<file path="src/rtl/spi_pkg.sv">
// spi_pkg: frame layout constants, FSM state type and frame builder for the 16-bit SPI master
package spi_pkg;
  localparam int FRAME_BITS     = 16;
  localparam int MODE_BIT       = 1;
  localparam int ADDR_MSB_BIT   = 2;
  localparam int ADDR_BITS      = 4;
  localparam int DATA_FIRST_BIT = 9;
  localparam int DATA_BITS      = 8;
  localparam logic MODE_READ    = 1'b1;
  typedef enum logic [2:0] {IDLE, SETUP, SHIFT, HOLD, GAP} state_t;
  // Wire bit n (1 = first on the wire) lives at frame[FRAME_BITS-n]; reads carry a zero data field.
  function automatic logic [FRAME_BITS-1:0] build_frame(input logic mode, input logic [ADDR_BITS-1:0] a,
                                                        input logic [DATA_BITS-1:0] d);
    logic [FRAME_BITS-1:0] f;
    f = '0;
    f[FRAME_BITS-MODE_BIT] = mode;
    f[FRAME_BITS-ADDR_MSB_BIT -: ADDR_BITS] = a;
    if (mode != MODE_READ) f[FRAME_BITS-DATA_FIRST_BIT -: DATA_BITS] = d;
    return f;
  endfunction
endpackage

</file>
<file path="src/rtl/spi_clkgen.sv">
// spi_clkgen: half-period counter that strobes one cycle ahead of each spiclk edge
// Ports: clk, rstn (async active-low), en (counts only while high),
//        rise / fall (single-cycle strobes: spiclk goes high / low on the next edge).
// The first high phase is started by the master itself, so the phase starts high when enabled.
module spi_clkgen #(
  parameter int CLKDIV = 4
) (
  input  logic clk,
  input  logic rstn,
  input  logic en,
  output logic rise,
  output logic fall
);
  localparam int W = $clog2(CLKDIV + 1);
  logic [W-1:0] hc;
  logic ph;
  logic last;
  assign last = hc == W'(CLKDIV - 1);
  assign rise = en && last && !ph;
  assign fall = en && last && ph;
  always_ff @(posedge clk or negedge rstn) begin
    if (!rstn) begin
      hc <= '0;
      ph <= 1'b1;
    end else if (!en) begin
      hc <= '0;
      ph <= 1'b1;
    end else if (last) begin
      hc <= '0;
      ph <= ~ph;
    end else begin
      hc <= hc + 1'b1;
    end
  end
endmodule

</file>
<file path="src/rtl/spi_master.sv">
// spi_master: initiator for the 16-bit SPI register-access frame {rnw, addr, 3'b000, data}
// Ports: clk, rstn (async active-low); start/rnw/addr/wrdata request (sampled while idle);
//        busy, done (one-cycle pulse), rddata (last read result);
//        spien (select, active high), spiclk (idles low), spidout (MOSI), spidin (MISO).
module spi_master
  import spi_pkg::*;
#(
  parameter int CLKDIV  = 4,
  parameter int IDLEGAP = 2
) (
  input  logic       clk,
  input  logic       rstn,
  input  logic       start,
  input  logic       rnw,
  input  logic [3:0] addr,
  input  logic [7:0] wrdata,
  output logic       busy,
  output logic       done,
  output logic [7:0] rddata,
  output logic       spien,
  output logic       spiclk,
  output logic       spidout,
  input  logic       spidin
);
  localparam int CMAX = CLKDIV > IDLEGAP ? CLKDIV : IDLEGAP;
  localparam int CW = $clog2(CMAX + 1);
  localparam logic [CW-1:0] C_LAST = CW'(CLKDIV - 1);
  // The done cycle itself is the last low-select cycle, so GAP only covers IDLEGAP-1 cycles.
  localparam logic [CW-1:0] G_LAST = CW'(IDLEGAP - 2);
  localparam logic [4:0] LAST_BIT = 5'(FRAME_BITS);
  localparam logic [4:0] CAP_FROM = 5'(DATA_FIRST_BIT - 1);
  state_t state, state_d;
  logic [CW-1:0] cnt;
  logic [FRAME_BITS-1:0] frame, frame_new;
  logic [4:0] bitc;
  logic [DATA_BITS-1:0] cap;
  logic rd_q, accept, rise, fall, shifting, first_rise, next_bit;
  logic busy_d, done_d, spien_d, spiclk_d, spidout_d;
  logic [7:0] rddata_d;
  spi_clkgen #(.CLKDIV(CLKDIV)) u_clkgen (
    .clk (clk),
    .rstn(rstn),
    .en  (shifting),
    .rise(rise),
    .fall(fall)
  );
  assign shifting   = state == SHIFT;
  assign accept     = state == IDLE && start;
  // Bit 1 rises on the SETUP->SHIFT edge; the clkgen handles the remaining edges.
  assign first_rise = state == SETUP && state_d == SHIFT;
  // A rise strobe with all 16 bits sent marks the end of the last low phase instead.
  assign next_bit   = rise && bitc != LAST_BIT;
  assign frame_new  = build_frame(rnw, addr, wrdata);
  always_ff @(posedge clk or negedge rstn) begin
    if (!rstn) begin
      state   <= IDLE;
      cnt     <= '0;
      frame   <= '0;
      bitc    <= '0;
      cap     <= '0;
      rd_q    <= 1'b0;
      busy    <= 1'b0;
      done    <= 1'b0;
      rddata  <= '0;
      spien   <= 1'b0;
      spiclk  <= 1'b0;
      spidout <= 1'b0;
    end else begin
      state   <= state_d;
      cnt     <= state_d != state ? '0 : cnt + 1'b1;
      frame   <= accept ? frame_new : fall ? frame << 1 : frame;
      rd_q    <= accept ? rnw : rd_q;
      bitc    <= first_rise ? 5'd1 : next_bit ? bitc + 5'd1 : bitc;
      cap     <= next_bit && bitc >= CAP_FROM ? {cap[DATA_BITS-2:0], spidin} : cap;
      busy    <= busy_d;
      done    <= done_d;
      rddata  <= rddata_d;
      spien   <= spien_d;
      spiclk  <= spiclk_d;
      spidout <= spidout_d;
    end
  end
  always_comb begin
    state_d = state;
    case (state)
      IDLE:    state_d = start ? SETUP : IDLE;
      SETUP:   state_d = cnt == C_LAST ? SHIFT : SETUP;
      SHIFT:   state_d = rise && bitc == LAST_BIT ? HOLD : SHIFT;
      HOLD:    state_d = cnt != C_LAST ? HOLD : IDLEGAP > 1 ? GAP : IDLE;
      GAP:     state_d = cnt == G_LAST ? IDLE : GAP;
      default: state_d = IDLE;
    endcase
  end
  always_comb begin
    busy_d    = state_d != IDLE;
    done_d    = state != IDLE && state_d == IDLE;
    spien_d   = state_d inside {SETUP, SHIFT, HOLD};
    spiclk_d  = state_d == SHIFT && (first_rise || next_bit || (spiclk && !fall));
    // The frame shifts left on every fall, so frame[FRAME_BITS-2] is always the next wire bit;
    // zeros shifted in make MOSI drop to 0 after the 16th fall.
    spidout_d = accept ? frame_new[FRAME_BITS-MODE_BIT] : fall ? frame[FRAME_BITS-2] : spidout;
    rddata_d  = done_d && rd_q == MODE_READ ? cap : rddata;
  end
endmodule

</file>
<file path="config.mk">
export PLATFORM = asap7
export DESIGN_NAME = spi_master
export DESIGN_NICKNAME = d
export VERILOG_FILES = /design/src/rtl/spi_pkg.sv /design/src/rtl/spi_clkgen.sv /design/src/rtl/spi_master.sv
export SDC_FILE = /design/constraint.sdc
export NUM_CORES = 1
export LEC_CHECK = 0
export BUFFER_PORTS_ARGS = -buffer_cell BUFx3_ASAP7_75t_R
export CAP_MARGIN = 0
export CORE_ASPECT_RATIO = 0.7
export CORE_UTILIZATION = 56
export CORNER = TC
export CTS_BUF_LIST = BUFx4_ASAP7_75t_R
export DETAILED_ROUTE_END_ITERATION = 8
export HOLD_SLACK_MARGIN = 5.0
export PLACE_DENSITY_LB_ADDON = 0.3
export SLEW_MARGIN = 20
export SYNTH_ARGS = -nofsm -noshare
export SYNTH_HDL_FRONTEND = slang
export SYNTH_SLANG_ARGS = --single-unit
</file>
<file path="constraint.sdc">
# times in ps, capacitances in fF
create_clock -name clk -period 800 [get_ports clk]
set_clock_uncertainty 15 [all_clocks]
set_input_delay 80 -clock clk [delete_from_list [all_inputs] [get_ports clk]]
set_output_delay 80 -clock clk [all_outputs]
set_load 5 [all_outputs]
</file>
# Word level (Yosys, flattened, before mapping)
# Cells that the tools add are included.
# word_totals
regBits	52
input_bits	17
out_inout_bits	13
# classes
n_addsub	3
magnitude_cmp	1
n_eq_ne	14
mux	18
bitwise	1
n_reduce_logical	24
# op_table
op	n
2-to-1 mux 15 bit	2
== test 3 x 2 -> 1 bit, second input constant	6
2-to-1 mux 3 bit	5
case mux 3 bit (5 select lines)	1
logical AND 1 bit	12
2-to-1 mux 5 bit	2
logical NOT 3 bit	3
nonzero test 3 bit	3
2-to-1 mux 8 bit	1
adder 3 x 1 -> 3 bit, second input constant	2
== test 3 x 1 -> 1 bit, second input constant	2
2-to-1 mux 1 bit	6
adder 5 x 1 -> 5 bit, second input constant	1
== test 5 bit, second input constant	1
greater-or-equal comparator 5 x 4 -> 1 bit, second input constant	1
!= test 5 bit, second input constant	1
nonzero test 2 bit	2
== test 3 bit, second input constant	1
!= test 3 x 2 -> 1 bit, second input constant	1
!= test 3 bit	1
logical NOT 1 bit	2
logical OR 1 bit	2
2-to-1 mux 2 bit	1
!= test 2 bit, second input constant	1
NOT 1 bit	1

# Logic depth before layout (Yosys ltp)
# Gate-level depths: netlist (run 1).
# depth
word_depth	11
depth_mapped	7

# Cells and area by module
# Synthesis (run 1) repeated with hierarchy kept, for this count alone.
# hier_totals
cells_unflattened	251
hier_area_um2	37.821
# modules_own_cells
module	instances	cells_each	area_per_inst_um2	seq_area_each_um2
spi_master	1	234	35.109	18.196
spi_clkgen	1	17	2.712	1.516

# Worst setup path before layout (run 1)
# OpenSTA, ideal clock, no wires.
# synth_timing
path_kind	register -> register
startpoint	reg u_clkgen.hc[0]
endpoint	reg frame[8]
arrival_time_ps	220.1
required_ps	756.6
setup_slack_ps	536.5
stages_incl_launch_ff	7
n_path_buf	2
path_cell_list	DFFASRHQNx1 -> OR2x2 -> OR4x1 -> BUFx6f -> BUFx12f -> OA21x2 -> AOI211x1
# synth_via
elab_chain_cells	4
# synth_lines
element	line	source
start, declared	spi_clkgen.sv:15	logic [W-1:0] hc;
start signal, assigned	spi_clkgen.sv:32	hc <= hc + 1'b1;
== test 3 x 2 -> 1 bit	spi_clkgen.sv:18	assign last = hc == W'(CLKDIV - 1);
logical AND 1 bit (2 in a row)	spi_clkgen.sv:20	assign fall = en && last && ph;
nonzero test 2 bit (no line)	n/a	
end signal, assigned	spi_master.sv:71	frame <= accept ? frame_new : fall ? frame << 1 : frame;
end, declared	spi_master.sv:34	logic [FRAME_BITS-1:0] frame, frame_new;
# No other way between the ends.
# A chain may end at the register's enable or synchronous reset.

# Worst setup path after layout (run 1)
# layout_timing
startpoint	reg u_clkgen.ph
endpoint	reg spien
# layout_via
elab_chain_cells	7
elab_cells_between_ends	9
classes_between	eq/ne (3); mux (2); reduce/logical (4)
# layout_lines
element	line	source
start, declared	spi_clkgen.sv:16	logic ph;
start signal, assigned	spi_clkgen.sv:30	ph <= ~ph;
logical NOT 1 bit (*)	spi_clkgen.sv:19	assign rise = en && last && !ph;
logical AND 1 bit (*)	spi_clkgen.sv:19	
logical AND 1 bit (*)	spi_master.sv:88	SHIFT: state_d = rise && bitc == LAST_BIT ? HOLD : SHIFT;
2-to-1 mux 1 bit (*)	spi_master.sv:88	
case mux 3 bit (5 select lines) (*)	spi_master.sv:85	case (state)
== test 3 x 1 -> 1 bit / == test 3 x 2 -> 1 bit (equally long branches)	spi_master.sv:97	spien_d = state_d inside {SETUP, SHIFT, HOLD};
nonzero test 3 bit (*)	spi_master.sv:97	
net spien_d	spi_master.sv:38	logic busy_d, done_d, spien_d, spiclk_d, spidout_d;
end signal, assigned	spi_master.sv:78	spien <= spien_d;
end, declared	spi_master.sv:20	output logic spien,
# Mark *: on every way through the listed nets, which the timed path passes. The rest lies on a longest branch.

==> key figures, run 1 <==
Outcome
  – Status: completed

Logic synthesis
  – Share of the synthesized area in the top cell type: 48.01%
  – Mean Syn Cell Area: 0.1515 µm²
  – Cell Area, Synth: 41.06 µm²
  – Main flop type after synthesis: DFFASRHQNx1
  – Main combinational cell family by area after synthesis: compound AO/OA/AOI/OAI gates
  – Post-Syn Instances: 271
  – Sequential element share of the synthesized area: 48.01%
  – Area fraction in compound gates after synthesis: 21.41%
  – Post-synthesis adder-cell area fraction: 0%
  – Synth Register Bits: 52
  – Top cells by area, synth: DFFASRHQNx1, AO31x2, AND3x1
  – Warnings from Yosys: 1
  – Post-synthesis simple-gate area fraction: 20.60%
  – Netlist cell types: 32
  – Ys async rst share: 100.0%
  – Post-synth top area cell: DFFASRHQNx1
  – Xor/xnor share of the synthesized area: 1.172%

Clocking
  – CTS Sinks: 52
  – CTS Buffer Depth: 2
  – Total CTS buffers: 5
  – Post-CTS setup buffers: 0
  – Htree depth: 2
  – CTS tree: built
  – Clk pin slew, worst setup/hold paths: 32 ps
  – CTS Root Cell: BUFx4
  – Clock Latency Late Sink: 61 ps
  – Post-CTS Hold Buffers: 0
  – Resized Gates After CTS: 0

Floorplan
  – Die area: 112.1 µm²
  – Cell Rows: 26
  – Die Height: 9.164 µm
  – DIE WIDTH: 12.23 µm
  – Initial Utilization: 57.31%
  – IO Pins: 30
  – Core box area: 71.65 µm²

Drt
  – First-pass DRT Iterations: 2
  – Initial DRC Count: 107
  – Drt drc: 0
  – M3 routed WL: 312 µm
  – Final WL: 663 µm
  – Vias per inst: 6.769
  – WL/cell: 1.683 µm
  – Via count: 2,667
  – Post-DRT Antenna Nets: 0
  – M4 WL: 75 µm
  – M2 WL: 257 µm

STA
  – FMAX: 2910 MHz
  – Pins Over Slew Limit: 0
  – Fin crit period: 343.7 ps
  – Worst rel slew slack: 46.42%
  – Fin. Hold Viols: 0
  – RSZ-0062 raised after global routing: false
  – Slew at the pin closest to its max-slew limit: 171.5 ps
  – Final Setup Violations: 0
  – Final TNS setup: 0 ps
  – Fin crit share: 42.96%

Worst setup path
  – CP Data Arrival Time: 373 ps
  – CP Buf/Inv Count: 0
  – Slowest CP cell: DFFASRHQNx1
  – Worst-path fanout max: 22
  – Cell chain of the critical path: AND2x2 > AND4x2 > AO221x1 > OR2x2
  – CP startpoint kind: register
  – Critical Path RT: 829 ps
  – Crit Path Category: reg -> reg
  – Slowest cell delay on critical path: 131 ps
  – Top delay family on crit path: flip-flops
  – Critical path capture point type: register

Global routing
  – Via count of the first global-routing pass: 2,326
  – First-pass GRT wire length: 1083 µm
  – Largest net degree at the start of global routing: 53
  – Grt ovf: 0
  – GRT Util Overall: 7.370%

Placement
  – Dpl hpwl: 494.3 µm
  – Gpl congestion: 0.5392
  – IO buf count: 29
  – DP Area: 45.50 µm²

Layout
  – Final Instance Area: 46.54 µm²
  – Most frequent cells in the layout: DFFASRHQNx1, TIEHIx1, INVx1, BUFx3, AND3x1
  – Final core utilization: 64.96%
  – Fraction of layout cells with a size suffix above 1: 26.02%
  – Ant diodes: 0
  – Synthesis-to-layout area growth: 13.35%
  – Nets: 358

Worst hold path
  – Hold Crit Class: in -> async

Run
  – Max-Cap Viols: 0

Power
  – Sw Pwr: 0.1066 mW
  – PwrDens: 5833 nW/µm²
  – Sequential Power Share: 40.0%
  – Total Power: 0.2715 mW
  – Lkg Pwr: 31.43 nW
  – Int Power: 0.1648 mW
  – Max VDD drop: 2.502 mV
  – Clock Power Share: 15.2%
  – Sw Ratio: 39.26%
  – Comb pwr share: 44.8%
power groups by stage:
stage               registers [mW]  clock network (mW)  logic [mW]
floorplan                    0.102                   0       0.104
global placement             0.110                   0       0.120
detailed placement           0.110                   0       0.122
CTS                          0.108              0.0417       0.122
global route                 0.110              0.0439       0.127
finish                       0.108              0.0413       0.122
sequential cells by signal, summed over array words and instances (netlist names):
signal / flops
rddata: 8
state: 3
u_clkgen.hc: 3
rd_q: 1
u_clkgen.ph: 1
frame: 15
done: 1
cap: 8
spien: 1
spidout: 1
busy: 1
cnt: 3
spiclk: 1
bitc: 5
metrics by stage:
| step | instances | worst slack [ps] | hold WS (ps) |
|---|---|---|---|
| after floorplan | 322 | 536.5 | 38.33 |
| after global placement | 386 | 468.7 | 45.57 |
| after detailed placement | 386 | 464.1 | 46.72 |
| after CTS | 394 | 456.5 | 26.05 |
| after global routing | 394 | 448.4 | 23.19 |
| final | 394 | 456.3 | 23.05 |
worst paths after layout:
kind / startpoint / to / slack, ps / cells past startpoint
min in group clk: wrdata[3] / frame[3]$_DFFE_PN0P_ / 27 / 3
max in group asynchronous: rstn / u_clkgen.ph$_DFFE_PN1P_ / 673 / 1
min: rstn / rddata[2]$_DFFE_PN0P_ / 23 / 1
min reg2reg: cap[7]$_DFFE_PN0P_ / cap[7]$_DFFE_PN0P_ / 44 / 1
max: u_clkgen.ph$_DFFE_PN1P_ / spien$_DFF_PN0_ / 456 / 4
max reg2reg: u_clkgen.ph$_DFFE_PN1P_ / spien$_DFF_PN0_ / 456 / 4
worst reg2reg max path: stages (launching register included):
cell,delay [ps]
DFFASRHQNx1,131
AND2x2,45
AND4x2,60
AO221x1,51
OR2x2,27
layout make-up:
cell class | count | area (µm²)
clock inverter | 3 | 0.5249
tap | 52 | 1.516
inverter | 39 | 1.735
fill | 370 | 25.11
multi-input combinational | 162 | 17.73
timing repair buffer | 29 | 2.537
tie | 52 | 2.274
clock buffer | 5 | 0.5103
sequential | 52 | 19.71
cell families (layout without fill, tap and decap cells):
family / count (synthesis) / after routing
buf+inv: 56 / 76
flops: 52 / 52
compound gates: 67 / 67
simple gates: 92 / 92
other cells: 1 / 52
xor+xnor: 3 / 3
layer usage:
layer	global-route usage (%)	part of all wire, %	vias up
M6	0	0	0
M7	0	0	-
M2	19.37	39	1459
M5	1.619	2.7	0
M3	13.02	47	172
M1	-	-	1008
M4	2.359	11	28
cell usage after synthesis (all sizes together), types with 2 or more instances:
master and number:
AND2 9, AND3 20, AND4 11, AO21 17, AO31 12, AOI21 12
AOI211 2, BUF 17, DFFASRHQN 52, INV 39, NAND2 17, NOR2 3
OA21 12, OA211 4, OAI21 6, OR2 7, OR3 17, OR4 4
OR5 2, XOR2 2
(Power assumes the default switching activity.)
==> run 2: changes to the inputs <==
- ABC_AREA: unset -> 1
- clock period: 800 -> 340 ps (I/O delays scaled with it)
==> run 2 against run 1 <==
Net effect:
- register-to-register slack got worse by 430 ps
- synthesized cell count increased by 3.0%
- sequential share of layout area fell by 4.0 points
- highest routed layer unchanged
- sequential power is essentially flat
- via count is 3.7% higher
- final area rose by 10%
- first-iteration DRC count shrank 44%
- clock power up 97%
- largest cell class is now multi-input combinational cells
- fmax grew 8.9%
==> key figures, run 2 <==
Drt
  – Post-DRT Antenna Nets: 0 (unchanged)
  – Via count: 2,766 (was 2,667)
  – First-pass DRT Iterations: 2 (unchanged)
  – Final WL: 696 µm (was 663 µm)
  – WL/cell: 1.564 µm (was 1.683 µm)
  – Drt drc: 0 (unchanged)
  – Vias per inst: 6.216 (was 6.769)
  – Initial DRC Count: 60 (was 107)

Logic synthesis
  – Ys async rst share: 100.0% (unchanged)
  – Sequential element share of the synthesized area: 46.06% (was 48.01%)
  – Warnings from Yosys: 1 (unchanged)
  – Top cells by area, synth: DFFASRHQNx1, OAI21x1, NOR2x1 (was DFFASRHQNx1, AO31x2, AND3x1)
  – Cell Area, Synth: 42.79 µm² (was 41.06 µm²)
  – Share of the synthesized area in the top cell type: 46.06% (was 48.01%)
  – Post-synth top cells: DFFASRHQNx1, INVx1, OAI21x1 (was DFFASRHQNx1, INVx1, AND3x1)
  – Synth Register Bits: 52 (unchanged)
  – Post-Syn Instances: 279 (was 271)
  – Netlist cell types: 33 (was 32)
  – Most common cell in the synthesized netlist: DFFASRHQNx1 (unchanged)
  – Main flop type after synthesis: DFFASRHQNx1 (unchanged)
  – Mean Syn Cell Area: 0.1534 µm² (was 0.1515 µm²)
  – Post-synth top area cell: DFFASRHQNx1 (unchanged)

Clocking
  – CTS tree: built (unchanged)
  – Post-CTS setup buffers: 0 (unchanged)
  – Clock Latency Late Sink: 58 ps (was 61 ps)
  – Htree depth: 2 (unchanged)
  – Total CTS buffers: 5 (unchanged)
  – CTS Buffer Depth: 2 (unchanged)
  – CTS Root Cell: BUFx4 (unchanged)
  – Clk pin slew, worst setup/hold paths: 26 ps (was 32 ps)
  – CTS Sinks: 52 (unchanged)

Placement
  – Gpl congestion: 0.5291 (was 0.5392)
  – Dpl hpwl: 502.4 µm (was 494.3 µm)
  – IO buf count: 29 (unchanged)

STA
  – Minimum hold slack: 5.921 ps (was 23.05 ps)
  – Fin crit period: 315.5 ps (was 343.7 ps)
  – Pins Over Slew Limit: 0 (unchanged)
  – Fin. Hold Viols: 0 (unchanged)
  – RSZ-0062 raised after global routing: false (unchanged)
  – FMAX: 3170 MHz (was 2910 MHz)
  – Worst rel slew slack: 25.10% (was 46.42%)
  – Final TNS setup: 0 ps (unchanged)
  – Fin crit share: 92.79% (was 42.96%)
  – Final Setup Violations: 0 (unchanged)
  – Slew at the pin closest to its max-slew limit: 239.7 ps (was 171.5 ps)

Layout
  – Top reg by flops: frame (unchanged)
  – Nets: 411 (was 358)
  – Register Area: 19.71 µm² (unchanged)
  – Area occupied by multi-input gates: 19.83 µm² (was 17.73 µm²)
  – Regs by FF count: frame x15, cap x8, rddata x8 (unchanged)
  – Ant diodes: 0 (unchanged)
  – Final core utilization: 70.29% (was 64.96%)
  – Flip-flop count of the largest register after layout: 15 (unchanged)
  – Fillers: 365 (was 370)
  – Synthesis-to-layout area growth: 20.17% (was 13.35%)
  – Fraction of layout cells with a size suffix above 1: 29.77% (was 26.02%)
  – Most frequent cells in the layout: DFFASRHQNx1, TIEHIx1, INVx1, BUFx3, BUFx2 (was DFFASRHQNx1, TIEHIx1, INVx1, BUFx3, AND3x1)

Worst setup path
  – Crit Path Category: reg -> reg (unchanged)
  – Worst reg2reg path depth: 8 (was 4)
  – R2r endpoint: frame[11]$_DFFE_PN0P_ (was spien$_DFF_PN0_)
  – Worst reg2reg path startpoint: state[1]$_DFF_PN0_ (was u_clkgen.ph$_DFFE_PN1P_)
  – CP Data Arrival Time: 343 ps (was 373 ps)
  – Critical Path RT: 367 ps (was 829 ps)
  – CP startpoint kind: register (unchanged)
  – Critical path capture point type: register (unchanged)
  – Worst-path fanout max: 17 (was 22)
  – Reg2reg setup slack: 25 ps (was 456 ps)

Floorplan
  – DIE WIDTH: 12.45 µm (was 12.23 µm)
  – Core box area: 73.16 µm² (was 71.65 µm²)
  – Cell Rows: 26 (unchanged)
  – Initial Utilization: 58.49% (was 57.31%)
  – IO Pins: 30 (unchanged)
  – Die Height: 9.314 µm (was 9.164 µm)
  – Die area: 115.9 µm² (was 112.1 µm²)

Global routing
  – GRT Util Overall: 7.939% (was 7.370%)
  – Grt ovf: 0 (unchanged)
  – Via count of the first global-routing pass: 2,615 (was 2,326)
  – Largest net degree at the start of global routing: 52 (was 53)
  – First-pass GRT wire length: 1184 µm (was 1083 µm)

Power
  – Sw Ratio: 30.24% (was 39.26%)
  – Sw Pwr: 0.06375 mW (was 0.1066 mW)
  – Total Power: 0.2108 mW (was 0.2715 mW)
  – Comb pwr share: 8.5% (was 44.8%)
  – Sequential Power Share: 52.9% (was 40.0%)
  – PwrDens: 4099 nW/µm² (was 5833 nW/µm²)
  – Clock Power Share: 38.6% (was 15.2%)
  – Int Power: 0.1470 mW (was 0.1648 mW)
  – Lkg Pwr: 42.50 nW (was 31.43 nW)
  – Max VDD drop: 1.686 mV (was 2.502 mV)

Run
  – Max-Cap Viols: 0 (unchanged)

Worst hold path
  – Hold Crit Class: in -> async (unchanged)

Outcome
  – Status: completed (unchanged)
-- run 2: layout make-up --
cell class | count | area share, %
inverters | 46 | 4.139
tie cells | 52 | 4.423
flip-flops and latches | 52 | 38.33
repair buffers | 66 | 10.46
well taps | 52 | 2.949
clock buffers | 5 | 0.9923
clock inverters | 1 | 0.1418
multi-input cells | 171 | 38.56
-- run 2: worst max-delay path by stage --
stage	startpoint	endpoint	slack, ps
finish	state[1]$_DFF_PN0_	frame[11]$_DFFE_PN0P_	25
global route	state[1]$_DFF_PN0_	frame[11]$_DFFE_PN0P_	12
CTS	state[1]$_DFF_PN0_	frame[11]$_DFFE_PN0P_	26
detailed placement	state[1]$_DFF_PN0_	frame[11]$_DFFE_PN0P_	30
global placement	state[1]$_DFF_PN0_	frame[11]$_DFFE_PN0P_	39
floorplan	state[0]$_DFF_PN0_	bitc[2]$_DFFE_PN0P_	53
-- run 2: through the flow --
stage / instance area, µm² / std cells / worst slack, ps
floorplan: 45.02 / 330 / 53.15
global placement: 48.58 / 408 / 38.89
detailed placement: 48.58 / 408 / 29.61
CTS: 51.42 / 445 / 25.73
global route: 51.42 / 445 / 11.85
finish: 51.42 / 445 / 24.53
-- run 2: cell families (layout without fill, tap and decap cells) --
group           Yosys count  in the layout  share of synthesized area (%)
simple gates             99             99                          27.16
compound gates           69             69                          18.06
buf+inv                  55            118                          7.496
flops                    52             52                          46.06
xor+xnor                  3              3                          1.124
other cells               1             52                         0.1022
-- run 2: what timing repair did --
item | 4_1_cts | 5_1_grt
resized for setup | 0 | 0
hold buffers | 31 | 0
hold endpoints to repair | 64 | 0
-- run 2: metal layers --
metal	share of wire (%)	routed length, µm	global-route usage (%)	vias to the layer above
M7	0	0	0	-
M6	0	0	0	0
M5	3.3	23	2.172	0
M4	9.2	64	2.694	21
M3	48	333	15.03	163
M2	39	274	19.21	1525
M1	-	-	-	1057
-- run 2: power groups by stage --
stage / registers [mW] / clock network (mW) / logic [mW]
CTS: 0.112 / 0.0824 / 0.0174
finish: 0.111 / 0.0815 / 0.0179
global placement: 0.115 / 0 / 0.0125
detailed placement: 0.115 / 0 / 0.0125
floorplan: 0.115 / 0 / 0.00447
global route: 0.111 / 0.0877 / 0.0188
-- run 2: critical path, stage by stage, from the launching register on --
cell and delay (ps):
DFFASRHQNx1 82, INVx3 22, NAND3x2 24, NOR2x2 17
NAND2x2 26, NAND2x2 43, BUFx6f 39, NOR2x1 12
AO21x1 17
==> run 3: changes to the inputs <==
- CORE_UTILIZATION: 56 -> 55
==> run 3 against run 2 <==
Net effect:
- fmax shrank 3.8%
- final cell count grew 0.67%
- sequential share of layout area shrank 0.26 points
- register-to-register slack lost 12 ps
- clock power grew 14%
- wire length shrank 5.3%
- clock-buffer cell count is the same
- largest power group unchanged
- final area grew 0.68%
- global-route usage shrank 0.67 points
- first-iteration DRC count shrank 13%
==> key figures, run 3 (synthesis results as in run 2) <==
Power
  – Total Power: 0.2221 mW (was 0.2108 mW)
  – Max VDD drop: 2.070 mV (was 1.686 mV)
  – PwrDens: 4290 nW/µm² (was 4099 nW/µm²)
  – Lkg Pwr: 42.37 nW (was 42.50 nW)

Worst setup path
  – Crit Path Category: reg -> reg (unchanged)
  – CP Data Arrival Time: 357 ps (was 343 ps)
  – Worst-path fanout max: 23 (was 17)
  – Critical Path RT: 369 ps (was 367 ps)
  – CP startpoint kind: register (unchanged)
  – Critical path capture point type: register (unchanged)

Global routing
  – Grt ovf: 0 (unchanged)
  – First-pass GRT wire length: 1140 µm (was 1184 µm)
  – GR Util M4: 1.965% (was 2.694%)
  – M3 Usage GRT: 13.97% (was 15.03%)
  – GRT Util Overall: 7.265% (was 7.939%)
  – Routing usage on M2: 17.47% (was 19.21%)
  – Largest net degree at the start of global routing: 52 (unchanged)
  – Most Used Layer, Global Route: M2 (unchanged)
  – Via count of the first global-routing pass: 2,606 (was 2,615)

Floorplan
  – Core box area: 76.37 µm² (was 73.16 µm²)
  – DIE WIDTH: 12.54 µm (was 12.45 µm)
  – Initial Utilization: 56.03% (was 58.49%)
  – Die area: 117.6 µm² (was 115.9 µm²)
  – Cell Rows: 27 (was 26)
  – IO Pins: 30 (unchanged)
  – Die Height: 9.379 µm (was 9.314 µm)

Clocking
  – Total CTS buffers: 5 (unchanged)
  – Clk pin slew, worst setup/hold paths: 31 ps (was 26 ps)
  – CTS Root Cell: BUFx4 (unchanged)
  – CTS tree: built (unchanged)
  – CTS Sinks: 52 (unchanged)
  – Clock Latency Late Sink: 59 ps (was 58 ps)
  – CTS Buffer Depth: 2 (unchanged)
  – Resized Gates After CTS: 0 (unchanged)
  – Htree depth: 2 (unchanged)

STA
  – Slew at the pin closest to its max-slew limit: 244.3 ps (was 239.7 ps)
  – Fin. Hold Viols: 0 (unchanged)
  – FMAX: 3050 MHz (was 3170 MHz)
  – Worst rel slew slack: 23.67% (was 25.10%)
  – Pins Over Slew Limit: 0 (unchanged)
  – Fin crit period: 327.9 ps (was 315.5 ps)
  – Fin crit share: 96.44% (was 92.79%)
  – Final TNS setup: 0 ps (unchanged)
  – RSZ-0062 raised after global routing: false (unchanged)
  – Final Setup Violations: 0 (unchanged)

Drt
  – Post-DRT Antenna Nets: 0 (unchanged)
  – Via count: 2,706 (was 2,766)
  – Vias per inst: 6.040 (was 6.216)
  – First-pass DRT Iterations: 2 (unchanged)
  – Initial DRC Count: 52 (was 60)
  – Final WL: 659 µm (was 696 µm)
  – WL/cell: 1.471 µm (was 1.564 µm)
  – Drt drc: 0 (unchanged)

Layout
  – Fraction of layout cells with a size suffix above 1: 29.95% (was 29.77%)
  – Synthesis-to-layout area growth: 20.99% (was 20.17%)
  – Flip-flop count of the largest register after layout: 15 (unchanged)
  – Regs by FF count: frame x15, cap x8, rddata x8 (unchanged)
  – Ant diodes: 0 (unchanged)
  – Nets: 410 (was 411)
  – Top reg by flops: frame (unchanged)
  – Fillers: 387 (was 365)
  – Most frequent cells in the layout: DFFASRHQNx1, TIEHIx1, INVx1, BUFx2, BUFx3 (was DFFASRHQNx1, TIEHIx1, INVx1, BUFx3, BUFx2)

Run
  – Max-Cap Viols: 0 (unchanged)

Placement
  – Gpl congestion: 0.5366 (was 0.5291)
  – IO buf count: 29 (unchanged)
  – Dpl hpwl: 471.3 µm (was 502.4 µm)

Outcome
  – Status: completed (unchanged)

Worst hold path
  – Hold Crit Class: in -> async (unchanged)
==> run 3: cell count changes in the layout (fill, tap and decap cells not counted) <==
cell          before  now
BUFx3             34   32
BUFx2             31   32
CKINVDCx5p33       0    1
INVx2              3    4
INVx3              2    1
INVx4              1    2
==> run 3: path summary, 6_finish.rpt <==
| check | start | depth (start not counted) | to | slack (ps) |
|---|---|---|---|---|
| setup / recovery | state[2]$_DFF_PN0_ | 8 | frame[0]$_DFFE_PN0P_ | 12 |
| hold / removal | rstn | 5 | u_clkgen.ph$_DFFE_PN1P_ | 8 |
| setup reg to reg | state[2]$_DFF_PN0_ | 8 | frame[0]$_DFFE_PN0P_ | 12 |
| hold reg to reg | cap[4]$_DFFE_PN0P_ | 1 | cap[5]$_DFFE_PN0P_ | 38 |
| max in group asynchronous | rstn | 5 | cnt[1]$_DFF_PN0_ | 196 |
| min in group clk | rnw | 4 | rd_q$_DFFE_PN0P_ | 8 |
==> run 3: metal layers <==
metal  vias up  wire length (µm)
M7           -                 0
M6           0                 0
M5           0                21
M4          23                44
M3         115               316
M2        1511               276
M1        1057                 -
==> run 3: where the power goes <==
part,switching [mW],internal (mW),total [mW]
Combinational,0.0104,0.00747,0.0179
Sequential,0,0.111,0.111
Clock,0.0616,0.0314,0.0929
Total,0.0719,0.150,0.222
==> run 3: layout make-up <==
type                    count  area (µm²)  share of cell area (%)
clock buffers               5      0.5103                  0.9856
clock inverters             3      0.4666                  0.9012
inverters                  46       2.129                   4.112
multi-input cells         171       19.83                   38.30
flip-flops and latches     52       19.71                   38.07
well taps                  54       1.575                   3.041
tie cells                  52       2.274                   4.393
repair buffers             65       5.278                   10.19
==> run 3: what timing repair did <==
action | CTS | global route
hold endpoints to repair | 64 | 0
setup buffers | 0 | 0
hold buffers | 32 | 0
==> run 3: per-stage QoR <==
stage | cell area (µm²) | utilization, % | hold slack [ps] | cells | setup WS [ps]
finish | 51.77 | 67.79 | 7.881 | 448 | 12.09
global route | 51.77 | 67.79 | 7.967 | 448 | 1.365
CTS | 51.77 | 67.79 | 6.551 | 448 | 13.16
detailed placement | 48.46 | 63.46 | 40.76 | 408 | 25.99
global placement | 48.46 | 63.46 | 40.08 | 408 | 31.78
floorplan | 45.02 | - | -7.668 | 330 | 53.15
==> run 3: critical path, cell delays in order (launching register included) <==
cell and delay (ps):
DFFASRHQNx1 100, NAND3x2 43, NOR2x2 18, NAND2x2 26, NAND2x2 20, BUFx6f 36
NOR2x1 15, AO21x1 17, BUFx2 18
